$ cat src/rtl/music_pkg.sv
// rtl/music_pkg.sv - shared types and constants for the melody player
// Note dividers are half-periods at a 100 MHz clock.
package music_pkg;

   typedef enum logic [1:0] {
      ST_IDLE = 2'd0,
      ST_PLAY = 2'd1,
      ST_GAP  = 2'd2
   } state_t;

   localparam int unsigned DIV_REST = 0;
   localparam int unsigned DUR_END  = 0;

   localparam int unsigned DIV_C4 = 191113;
   localparam int unsigned DIV_D4 = 170262;
   localparam int unsigned DIV_E4 = 151686;
   localparam int unsigned DIV_F4 = 143173;
   localparam int unsigned DIV_G4 = 127551;
   localparam int unsigned DIV_A4 = 113636;
   localparam int unsigned DIV_B4 = 101238;
   localparam int unsigned DIV_C5 = 95557;
   localparam int unsigned DIV_C6 = 47778;

   localparam int unsigned DEF_TICK_CYC = 1_000_000;
   localparam int unsigned DEF_GAP_CYC  = 50_000;

endpackage

$ cat src/rtl/tone_divider.sv
// rtl/tone_divider.sv - half-period counter driving the square-wave flip-flop
// A zero divider holds the tone low; load clears both counter and tone.
module tone_divider #(
   parameter int unsigned DIV_W = 20
) (
   input  logic             clk_i,
   input  logic             rst_n_i,
   input  logic             en_i,
   input  logic             load_i,
   input  logic [DIV_W-1:0] div_i,
   output logic             tone_o
);

   logic [DIV_W-1:0] phase_q;
   logic             tone_q;

   always_ff @(posedge clk_i) begin
      if (!rst_n_i) begin
         phase_q <= '0;
         tone_q  <= 1'b0;
      end else if (load_i) begin
         phase_q <= '0;
         tone_q  <= 1'b0;
      end else if (en_i && (div_i != '0)) begin
         if (phase_q == div_i - DIV_W'(1)) begin
            phase_q <= '0;
            tone_q  <= ~tone_q;
         end else begin
            phase_q <= phase_q + DIV_W'(1);
         end
      end
   end

   assign tone_o = tone_q;

endmodule

$ cat src/rtl/tone_sequencer.sv
// rtl/tone_sequencer.sv - note-table melody player with rests, gaps and looping
// Holds the note RAM, duration/gap counters and the sequencing FSM.
module tone_sequencer
   import music_pkg::*;
#(
   parameter int unsigned NUM_NOTES = 16,
   parameter int unsigned DIV_W     = 20,
   parameter int unsigned DUR_W     = 8,
   parameter int unsigned TICK_CYC  = DEF_TICK_CYC,
   parameter int unsigned GAP_CYC   = DEF_GAP_CYC,
   parameter int unsigned AMP_W     = 23,
   localparam int unsigned IDX_W    = $clog2(NUM_NOTES)
) (
   input  logic             clk,
   input  logic             rst_n,
   input  logic             start,
   input  logic             stop,
   input  logic             loop_en,
   input  logic             wr_en,
   input  logic [IDX_W-1:0] wr_addr,
   input  logic [DIV_W-1:0] wr_div,
   input  logic [DUR_W-1:0] wr_dur,
   output logic [AMP_W-1:0] sound,
   output logic             busy,
   output logic [IDX_W-1:0] note_idx,
   output logic             done
);

   localparam int unsigned TICK_W = $clog2(TICK_CYC + 1);
   localparam int unsigned GAP_W  = $clog2(GAP_CYC + 1);

   logic [DIV_W-1:0] div_mem [NUM_NOTES];
   logic [DUR_W-1:0] dur_mem [NUM_NOTES];

   state_t            state_q, state_d;
   logic [IDX_W-1:0]  note_idx_q, idx_d, load_idx;
   logic [DIV_W-1:0]  cur_div_q, cur_div_d;
   logic [DUR_W-1:0]  cur_dur_q, cur_dur_d;
   logic [DUR_W-1:0]  dur_q, dur_d;
   logic [TICK_W-1:0] tick_q, tick_d;
   logic [GAP_W-1:0]  gap_q, gap_d;
   logic              busy_q, done_q, done_d;
   logic              do_load, end_song, tone;

   // Table is not reset; a read in the same cycle as a write returns old data.
   always_ff @(posedge clk) begin
      if (wr_en) begin
         div_mem[wr_addr] <= wr_div;
         dur_mem[wr_addr] <= wr_dur;
      end
   end

   always_comb begin
      state_d   = state_q;
      idx_d     = note_idx_q;
      cur_div_d = cur_div_q;
      cur_dur_d = cur_dur_q;
      tick_d    = tick_q;
      dur_d     = dur_q;
      gap_d     = gap_q;
      done_d    = 1'b0;
      do_load   = 1'b0;
      end_song  = 1'b0;
      load_idx  = note_idx_q;
      case (state_q)
         ST_IDLE: begin
            if (start) begin
               do_load  = 1'b1;
               load_idx = '0;
            end
         end
         ST_PLAY: begin
            if (tick_q == TICK_W'(TICK_CYC - 1)) begin
               tick_d = '0;
               if (dur_q + DUR_W'(1) == cur_dur_q) begin
                  state_d = ST_GAP;
                  gap_d   = '0;
               end else begin
                  dur_d = dur_q + DUR_W'(1);
               end
            end else begin
               tick_d = tick_q + TICK_W'(1);
            end
         end
         ST_GAP: begin
            if (gap_q == GAP_W'(GAP_CYC - 1)) begin
               if (note_idx_q == IDX_W'(NUM_NOTES - 1)) begin
                  end_song = 1'b1;
               end else begin
                  do_load  = 1'b1;
                  load_idx = note_idx_q + IDX_W'(1);
               end
            end else begin
               gap_d = gap_q + GAP_W'(1);
            end
         end
         default: state_d = ST_IDLE;
      endcase

      if (do_load && (dur_mem[load_idx] == '0)) begin
         do_load  = 1'b0;
         end_song = 1'b1;
      end
      // Looping onto an empty entry 0 would spin forever, so it ends the song.
      if (end_song) begin
         if (loop_en && (dur_mem[IDX_W'(0)] != '0)) begin
            do_load  = 1'b1;
            load_idx = '0;
         end else begin
            state_d = ST_IDLE;
            done_d  = 1'b1;
         end
      end
      if (do_load) begin
         state_d   = ST_PLAY;
         idx_d     = load_idx;
         cur_div_d = div_mem[load_idx];
         cur_dur_d = dur_mem[load_idx];
         tick_d    = '0;
         dur_d     = '0;
      end
      if (stop) begin
         state_d = ST_IDLE;
         idx_d   = note_idx_q;
         done_d  = 1'b0;
      end
   end

   always_ff @(posedge clk) begin
      if (!rst_n) begin
         state_q    <= ST_IDLE;
         note_idx_q <= '0;
         cur_div_q  <= '0;
         cur_dur_q  <= '0;
         tick_q     <= '0;
         dur_q      <= '0;
         gap_q      <= '0;
         busy_q     <= 1'b0;
         done_q     <= 1'b0;
      end else begin
         state_q    <= state_d;
         note_idx_q <= idx_d;
         cur_div_q  <= cur_div_d;
         cur_dur_q  <= cur_dur_d;
         tick_q     <= tick_d;
         dur_q      <= dur_d;
         gap_q      <= gap_d;
         busy_q     <= (state_d != ST_IDLE);
         done_q     <= done_d;
      end
   end

   // The tone runs only while PLAY persists; any entry to or exit from PLAY clears it.
   tone_divider #(
      .DIV_W(DIV_W)
   ) u_tone_divider (
      .clk_i  (clk),
      .rst_n_i(rst_n),
      .en_i   (state_q == ST_PLAY),
      .load_i (!((state_q == ST_PLAY) && (state_d == ST_PLAY))),
      .div_i  (cur_div_q),
      .tone_o (tone)
   );

   assign sound    = {AMP_W{tone}};
   assign busy     = busy_q;
   assign note_idx = note_idx_q;
   assign done     = done_q;

endmodule
$ cat config.mk
export PLATFORM = asap7
export DESIGN_NAME = tone_sequencer
export DESIGN_NICKNAME = d
export VERILOG_FILES = /design/src/rtl/music_pkg.sv /design/src/rtl/tone_divider.sv /design/src/rtl/tone_sequencer.sv
export SDC_FILE = /design/constraint.sdc
export NUM_CORES = 1
export LEC_CHECK = 0
export ABC_CLOCK_PERIOD_IN_PS = 810
export BUFFER_PORTS_ARGS = -buffer_cell BUFx3_ASAP7_75t_R
export CAP_MARGIN = 20
export CORE_AREA = 1.5 1.5 34.9 35.1
export CORNER = BC
export DETAILED_ROUTE_END_ITERATION = 16
export DIE_AREA = 0 0 36.4 36.6
export PLACE_DENSITY_LB_ADDON = 0.2
export REMOVE_ABC_BUFFERS = 1
export SLEW_MARGIN = 10
export SYNTH_ARGS = -nofsm -noshare
export SYNTH_HDL_FRONTEND = slang
export SYNTH_SLANG_ARGS = --single-unit
$ cat constraint.sdc
# times in ps, capacitances in fF
create_clock -name clk -period 810 [get_ports clk]
set_input_delay 121.5 -clock clk [delete_from_list [all_inputs] [get_ports clk]]
set_output_delay 121.5 -clock clk [all_outputs]
set_load 1 [all_outputs]
==> impl_metrics.json, run 1 <==
{
  "status": "complete, no violations",
  "final-hold-violation-count": 0,
  "synth_cells": 2935,
  "yosys_warnings": 1,
  "path_clk_slew_ps": 15,
  "vias": 26100,
  "tritoncts": "done",
  "io_pins": 67,
  "std_cell_rows": 124,
  "via_per_inst": 8.36,
  "ys.flop_type": "DFFHQNx1",
  "synth_area_sq_um": 388,
  "first_pass_iters": 4,
  "antenna_cells": 0,
  "place_ws_ps": 163,
  "grt_pass1_vias": 23400,
  "max_cap_viol_count": 0,
  "final_common_cell": "AO21x1",
  "fin_nets": 2828,
  "synthDistinctLibCells": 39,
  "hp-class": "flop to flop",
  "setup_viol": 0,
  "fin_area_sq_um": 399,
  "cts.sinks": 549,
  "power.leakage_nw": 238,
  "critPathSlowestCell": "NAND2x2",
  "arrival_ps": 721,
  "drive_gt1_share_pct": 18.2,
  "postCtsHoldBufs": 0,
  "syn2layout_area_growth_pct": 2.92,
  "placed_cell_area_sq_um": 385,
  "insertion_delay_ps": 81,
  "required_ps": 882,
  "drc_errors": 0,
  "placed_cells": 3068,
  "cts_htree_levels": 1,
  "slowest_delay_ps": 90,
  "grt_pass1_wl_mm": 13.7,
  "critPathKind": "flop to flop",
  "postCtsSetupRepairBufs": 0,
  "crit_top_cell": "OR4x1",
  "grt_usage_pct": 8.11,
  "grt_max_degree": 83,
  "totalWireLength_mm": 9.36,
  "ir_drop_uv": 2300,
  "grt_overflow": 0,
  "crit_path_cell_trace": "OR4x1 -> OR4x1 -> OR4x1 -> AO21x2 -> BUFx6f -> NAND2x2 -> AOI21x1 -> OR4x1 -> AO211x2 -> OA21x2 -> NAND2x2 -> BUFx6f -> OAI22x1 -> OA33x2 -> AO211x2",
  "routed-wl-m3_mm": 4.45,
  "synth_seq_cells": 549,
  "drtAntennaViolNets": 0,
  "rsz0062_at_grt": "no",
  "dieArea_sq_mm": 0.00133,
  "fin_crit_ps": 649,
  "async_flop_share_pct": 0,
  "max_freq_ghz": 1.54,
  "coreArea_sq_mm": 0.00112,
  "start_kind": "flop",
  "wl_m4_microns": 711,
  "wl_per_cell_microns": 3.00,
  "ctsRootBufferMaster": "BUFx8",
  "die_w_microns": 36.4,
  "numCtsBuffers": 31,
  "dp_hpwl_mm": 5.98,
  "cellPowerDensity_mw_per_mm2": 8220,
  "avgSynthCellArea_sq_um": 0.132,
  "final_cell_mix": "599 x AO21x1, 549 x DFFHQNx1, 498 x NOR2x1",
  "portBuffers": 66,
  "end_kind": "flop",
  "worst_slack_ps": 161,
  "initial_core_util_pct": 34.7,
  "crit_fanout": 82,
  "cts_resized": 0,
  "gp_congestion": 0.558,
  "max_slew.worst_pin.slew_ps": 272,
  "slew_headroom_pct": 15.0,
  "slew_viol_final": 0,
  "initialDrtViolationCount": 604,
  "wl_m2_mm": 4.03,
  "seq_area_frac_synth_pct": 41.3,
  "fin_util_pct": 35.7,
  "post-route-period-util_pct": 80.1,
  "finalNonFillerCells": 3122,
  "cts_buffer_depth": 3,
  "die_h_microns": 36.6,
  "finClkSkew_ps": 8.69
}
## worst max-delay path: cells and delay by family, from the launching register on
family	cells	cell delay, ps
buffers and inverters	2	54
flip-flops	1	52
AO/OA/AOI/OAI	7	173
AND/OR/NAND/NOR	6	281
## layout make-up
class	count	area (sq um)
well taps	311	9.07
inverters	90	3.94
repair buffers	93	8.43
multi-input cells	2025	203
fillers	4984	718
clock inverters	5	0.481
flip-flops and latches	549	160
clock buffers	49	13.7
## cells by family (layout without fill, tap and decap cells)
| group | count (synthesis) | count (layout) | share of synthesized area, % |
|---|---|---|---|
| AO/OA/AOI/OAI | 1050 | 1050 | 28.9 |
| AND/OR/NAND/NOR | 924 | 924 | 21.4 |
| flip-flops | 549 | 549 | 41.3 |
| buffers and inverters | 361 | 237 | 6.36 |
| XOR/XNOR | 50 | 50 | 2.07 |
| adder cells (fa/ha/maj) | 1 | 1 | 0.0338 |
## power breakdown
group	internal [mW]	switching, mW	leakage [nW]	total (mW)
Clock	0.485	0.378	14.0	0.863
Combinational	0.474	0.351	139	0.825
Sequential	1.39	0.207	85.1	1.59
## worst paths after layout
check | slack, ps | start | endpoint | depth (start not counted)
setup reg to reg | 161 | gap_q[0] | cur_div_q[0] | 15
setup / recovery | 161 | gap_q[0] | cur_div_q[0] | 15
hold reg to reg | 47 | tick_q[5] | tick_q[5] | 2
hold / removal | 47 | tick_q[5] | tick_q[5] | 2
## registers in the layout, summed over array words and instances, names as in the netlist
register and cells:
busy 1, cur_div_q 20, cur_dur_q 8, div_mem 320
done 1, dur_mem 128, dur_q 8, gap_q 16
note_idx 4, state_q 2, tick_q 20, u_tone_divider.phase_q 20
u_tone_divider.tone_o 1
## routing by layer
metal / share of wire [%] / up-vias / GRT usage, %
M7: 0 / - / 0
M6: 0 / 0 / 0
M5: 1.8 / 0 / 1.17
M4: 7.6 / 135 / 1.68
M3: 47 / 1269 / 16.5
M2: 43 / 14800 / 19.9
M1: - / 9919 / -
## synthesized netlist by cell type, types with 4 or more instances
| cell | n | area (sq um) |
|---|---|---|
| BUFx3 | 16 | 1.40 |
| NAND2x1 | 48 | 4.20 |
| INVx1 | 90 | 3.94 |
| BUFx6f | 6 | 0.875 |
| OA33x2 | 20 | 2.92 |
| OR5x1 | 4 | 0.467 |
| AND3x1 | 154 | 13.5 |
| AOI21x1 | 13 | 1.52 |
| AND4x1 | 33 | 3.37 |
| OA21x2 | 115 | 11.7 |
| AOI22x1 | 48 | 7.00 |
| OAI22x1 | 28 | 4.08 |
| XOR2x2 | 20 | 3.21 |
| AO21x1 | 600 | 52.5 |
| XNOR2x2 | 30 | 4.81 |
| AO211x2 | 20 | 4.67 |
| DFFHQNx1 | 549 | 160 |
| NOR3x1 | 4 | 0.642 |
| BUFx2 | 245 | 17.9 |
| AND2x2 | 63 | 5.51 |
| OR3x1 | 55 | 4.81 |
| NOR2x1 | 498 | 43.6 |
| OA31x2 | 10 | 2.19 |
| OR4x1 | 22 | 2.25 |
| OR2x2 | 21 | 1.84 |
| OA211x2 | 49 | 5.72 |
| AO221x1 | 33 | 4.81 |
| OAI21x1 | 85 | 9.91 |
| AND5x1 | 15 | 1.75 |
| AOI211x1 | 24 | 4.20 |
## through the flow
step | power [mW] | hold WS [ps] | setup TNS (ps)
after floorplan | 2.33 | 44.3 | -5512
after detailed placement | 2.44 | 46.3 | 0
after CTS | 3.29 | 47.2 | 0
final | 3.28 | 46.9 | 0
after global routing | 3.37 | 49.0 | 0
after global placement | 2.44 | 46.1 | 0
(Power assumes the default switching activity.)
==> inputs of run 2 (changes only) <==
ABC_CLOCK_PERIOD_IN_PS = 550   (was 810)
clock period = 550 ps   (was 810 ps; I/O delays follow)
==> impl_metrics.json, run 2 (same netlist as run 1, synthesis figures left out) <==
{
  "end_kind": "flop",
  "io_pins": 67,
  "final-hold-violation-count": 0,
  "initial_core_util_pct": 34.7,
  "arrival_ps": 609,
  "cts_htree_levels": 1,
  "syn2layout_area_growth_pct": 4.15,
  "grt_usage_pct": 8.42,
  "first_pass_iters": 4,
  "dp_hpwl_mm": 6.17,
  "grt_pass1_wl_mm": 14.1,
  "fin_util_pct": 36.2,
  "ctsRootBufferMaster": "BUFx8",
  "die_w_microns": 36.4,
  "hp-class": "primary input to flop",
  "final_common_cell": "AO21x1",
  "max_freq_ghz": 1.85,
  "crit_fanout": 48,
  "setup_viol": 0,
  "post-route-period-util_pct": 98.3,
  "critPathKind": "flop to flop",
  "reg_top3": "div_mem x320, dur_mem x128",
  "fin_area_sq_um": 404,
  "vias": 26500,
  "initialDrtViolationCount": 593,
  "fin_setup_tns_ps": 0,
  "wl_per_cell_microns": 3.08,
  "top_register": "div_mem",
  "totalWireLength_mm": 9.71,
  "max_cap_viol_count": 0,
  "path_clk_slew_ps": 16,
  "final_cell_mix": "599 x AO21x1, 549 x DFFHQNx1, 498 x NOR2x1",
  "fin_crit_ps": 541,
  "postCtsHoldBufs": 0,
  "gp_congestion": 0.568,
  "cts_resized": 0,
  "std_cell_rows": 124,
  "ir_drop_uv": 4000,
  "dieArea_sq_mm": 0.00133,
  "required_ps": 619,
  "antenna_cells": 0,
  "finClkSkew_ps": 10.6,
  "slew_headroom_pct": 27.1,
  "cts.sinks": 549,
  "cellPowerDensity_mw_per_mm2": 12100,
  "tritoncts": "done",
  "cts_buffer_depth": 3,
  "status": "complete, no violations",
  "coreArea_sq_mm": 0.00112,
  "drive_gt1_share_pct": 19.0,
  "start_kind": "flop",
  "power.leakage_nw": 244,
  "grt_max_degree": 85,
  "grt_pass1_vias": 23300,
  "slew_viol_final": 0,
  "largest_reg_flops": 320,
  "grt_overflow": 0,
  "fin_nets": 2853,
  "via_per_inst": 8.42,
  "postCtsSetupRepairBufs": 0,
  "die_h_microns": 36.6,
  "max_slew.worst_pin.slew_ps": 233,
  "drtAntennaViolNets": 0,
  "insertion_delay_ps": 84,
  "portBuffers": 66,
  "rsz0062_at_grt": "no",
  "drc_errors": 0,
  "placed_cell_area_sq_um": 387,
  "numCtsBuffers": 31
}
## run 2: cell count changes in the layout (fill, tap and decap cells not counted), moves of 2 or more
cell	before	now
BUFx4f	5	3
BUFx2	4	0
CKINVDCx6p67	0	2
BUFx6f	5	14
INVx3	2	6
BUFx3	88	102
BUFx16f	28	30
## run 2: layout make-up
| class | count | area, sq um |
|---|---|---|
| tap | 311 | 9.07 |
| timing repair buffer | 118 | 11.6 |
| sequential | 549 | 160 |
| fill | 5050 | 713 |
| clock buffer | 45 | 13.9 |
| clock inverter | 13 | 1.92 |
| multi-input combinational | 2025 | 203 |
| inverter | 90 | 3.94 |
## run 2: worst max-delay path, cell delays in order (launching register included)
cell and delay [ps]:
DFFHQNx1 52, OR4x1 35, OR4x1 37, OR4x1 38, AO21x2 24, BUFx6f 17
AND3x1 27, OA31x2 17, OA31x2 25, OA33x2 30, OA21x2 22, BUFx3 47
AND3x1 49, AO221x1 33, OAI22x1 12, OA31x2 22
## run 2: per-stage QoR
step	instances	hold slack (ps)	worst slack (ps)	power (mW)
after global placement	3091	45.2	44.0	3.59
after CTS	3149	14.7	31.2	4.91
after global routing	3151	17.6	1.49	5.03
final	3151	23.1	9.37	4.90
after floorplan	2664	44.3	-408	3.42
after detailed placement	3091	46.0	37.2	3.60
## run 2: final timing paths
kind	startpoint	endpoint	slack [ps]	depth (start not counted)
max	gap_q[0]	cur_dur_q[5]	9	15
min reg2reg	tick_q[5]	tick_q[5]	46	2
min	wr_div[9]	div_mem[9][9]	23	2
max reg2reg	gap_q[0]	cur_dur_q[5]	9	15
## run 2: power breakdown
group / internal, mW / leakage (nW) / switching, mW
Combinational: 0.699 / 144 / 0.521
Clock: 0.747 / 15.0 / 0.590
Sequential: 2.04 / 85.1 / 0.303
## run 2: layer usage
metal	GRT usage (%)	vias to the layer above	wire, microns
M7	0	-	0
M6	0	0	0
M2	21.2	15100	4160
M4	1.49	127	744
M3	17.0	1285	4640
M5	1.18	0	169
M1	-	9973	-
==> inputs of run 3 (changes only) <==
ABC_CLOCK_PERIOD_IN_PS = 660   (was 550)
clock period = 660 ps   (was 550 ps; I/O delays follow)
==> impl_metrics.json, run 3 (same netlist as run 1, synthesis figures left out) <==
{
  "finalNonFillerCells": 3127,
  "placed_cell_area_sq_um": 386,
  "hp-class": "primary input to flop",
  "post-route-period-util_pct": 90.2,
  "wl_per_cell_microns": 3.07,
  "coreArea_sq_mm": 0.00112,
  "cts_resized": 0,
  "status": "complete, no violations",
  "path_clk_slew_ps": 15,
  "r2r_cells": 15,
  "crit_path_cell_trace": "OR4x1 -> OR4x1 -> OR4x1 -> AO21x2 -> BUFx3 -> AND3x1 -> OA31x2 -> OA31x2 -> OA31x2 -> OA21x2 -> BUFx3 -> AND2x2 -> OR4x1 -> OAI22x1 -> OA31x2",
  "power.leakage_nw": 238,
  "rr_endpoint": "cur_dur_q[2]",
  "start_kind": "flop",
  "drtAntennaViolNets": 0,
  "max_freq_ghz": 1.68,
  "largest_reg_flops": 320,
  "top_register": "div_mem",
  "grt_max_degree": 85,
  "power.share.clock_pct": 25.5,
  "required_ps": 727,
  "p_seq_share_pct": 49.0,
  "p_sw_share_pct": 29.0,
  "initial_core_util_pct": 34.7,
  "totalWireLength_mm": 9.60,
  "r2r_start": "gap_q[0]",
  "portBuffers": 66,
  "grt_usage_pct": 8.34,
  "cp_top_family": "simple AND/OR/NAND/NOR gates",
  "initialDrtViolationCount": 496,
  "critPathKind": "flop to flop",
  "die_h_microns": 36.6,
  "cts_buffer_depth": 3,
  "cts_htree_levels": 1,
  "p_switching_mw": 1.15,
  "io_pins": 67,
  "setup_viol": 0,
  "arrival_ps": 663,
  "finClkSkew_ps": 10.9,
  "fin_area_sq_um": 399,
  "placed_cells": 3073,
  "worst-path-buf-inv": 2,
  "fin_crit_ps": 595,
  "syn2layout_area_growth_pct": 2.90,
  "tritoncts": "done",
  "cellPowerDensity_mw_per_mm2": 9990,
  "crit_fanout": 51,
  "ctsRootBufferMaster": "BUFx8",
  "max_slew.worst_pin.slew_ps": 276,
  "antenna_cells": 0,
  "reg_top3": "div_mem x320, dur_mem x128",
  "vias": 26500,
  "final_cell_mix": "599 x AO21x1, 549 x DFFHQNx1, 498 x NOR2x1",
  "internal_power_mw": 2.83,
  "min_from": "wr_div[13]",
  "die_w_microns": 36.4,
  "first_pass_iters": 4,
  "cts.sinks": 549,
  "combPwrFrac_pct": 25.5,
  "wl_m2_mm": 4.11,
  "rsz0062_at_grt": "no",
  "fin_nets": 2832,
  "routed-wl-m3_mm": 4.60,
  "grt_pass1_vias": 23400,
  "ir_drop_uv": 3400,
  "grt_overflow": 0,
  "slew_viol_final": 0,
  "fin_util_pct": 35.7,
  "insertion_delay_ps": 84,
  "final-hold-violation-count": 0,
  "drive_gt1_share_pct": 18.3,
  "holdPathEnd": "div_mem[13][13]",
  "postCtsSetupRepairBufs": 0,
  "numCtsBuffers": 30,
  "critPathSlowestCell": "BUFx3",
  "min_path_cells": 2,
  "regToRegSetupSlack_ps": 65,
  "drc_errors": 0,
  "grt_pass1_wl_mm": 14.0,
  "slowest_delay_ps": 63,
  "dieArea_sq_mm": 0.00133,
  "via_per_inst": 8.48,
  "max_cap_viol_count": 0,
  "dp_hpwl_mm": 6.08,
  "std_cell_rows": 124,
  "maxUsedRoutingLayer": "M5",
  "wl_m4_microns": 711,
  "slew_headroom_pct": 13.8,
  "postCtsHoldBufs": 0,
  "power_mw": 3.98,
  "end_kind": "flop",
  "gp_congestion": 0.560,
  "final_common_cell": "AO21x1"
}
-- run 3: layout make-up --
cell class              count  area, sq um
fillers                  4976          718
multi-input cells        2025          203
flip-flops and latches    549          160
clock buffers              47         12.6
well taps                 311         9.07
repair buffers             98         9.04
inverters                  90         3.94
clock inverters             7        0.904
-- run 3: how the worst max path moves through the flow --
stage | start | to | slack [ps] | depth (start not counted)
3_3_place_gp | start | cur_dur_q[0] | 65 | 16
4_1_cts | gap_q[0] | cur_dur_q[2] | 74 | 15
5_1_grt | gap_q[0] | cur_dur_q[2] | 54 | 15
3_5_place_dp | start | cur_dur_q[2] | 60 | 16
6_report | gap_q[0] | cur_dur_q[2] | 65 | 15
2_1_floorplan | start | cur_div_q[4] | -307 | 13
-- run 3: through the flow --
| step | TNS [ps] | hold slack [ps] | setup slack (ps) |
|---|---|---|---|
| 2_1_floorplan | -13438 | 44.3 | -307 |
| 3_3_place_gp | 0 | 45.2 | 64.9 |
| 3_5_place_dp | 0 | 45.9 | 60.4 |
| 4_1_cts | 0 | 32.6 | 73.6 |
| 5_1_grt | 0 | 35.3 | 53.9 |
| 6_report | 0 | 40.2 | 64.7 |
-- run 3: worst reg2reg max path: cells and delay by family (launching register included) --
family                 cells  stage delay [ps]
flip-flops                 1               51
AND/OR/NAND/NOR            6              227
AO/OA/AOI/OAI              7              174
buffers and inverters      2              129
-- run 3: routing by layer --
layer  vias up  GRT usage (%)
M1        9928              -
M2       15100           20.8
M5           0           1.16
M4         132           1.51
M7           -              0
M3        1295           16.9
M6           0              0
-- run 3: power by group through the flow --
stage / clock (mW) / sequential (mW) / combinational (mW)
floorplan: 0 / 1.96 / 0.898
global placement: 0 / 1.99 / 1.00
detailed placement: 0 / 1.99 / 1.01
CTS: 1.03 / 1.95 / 1.01
global route: 1.06 / 1.97 / 1.06
finish: 1.02 / 1.95 / 1.02
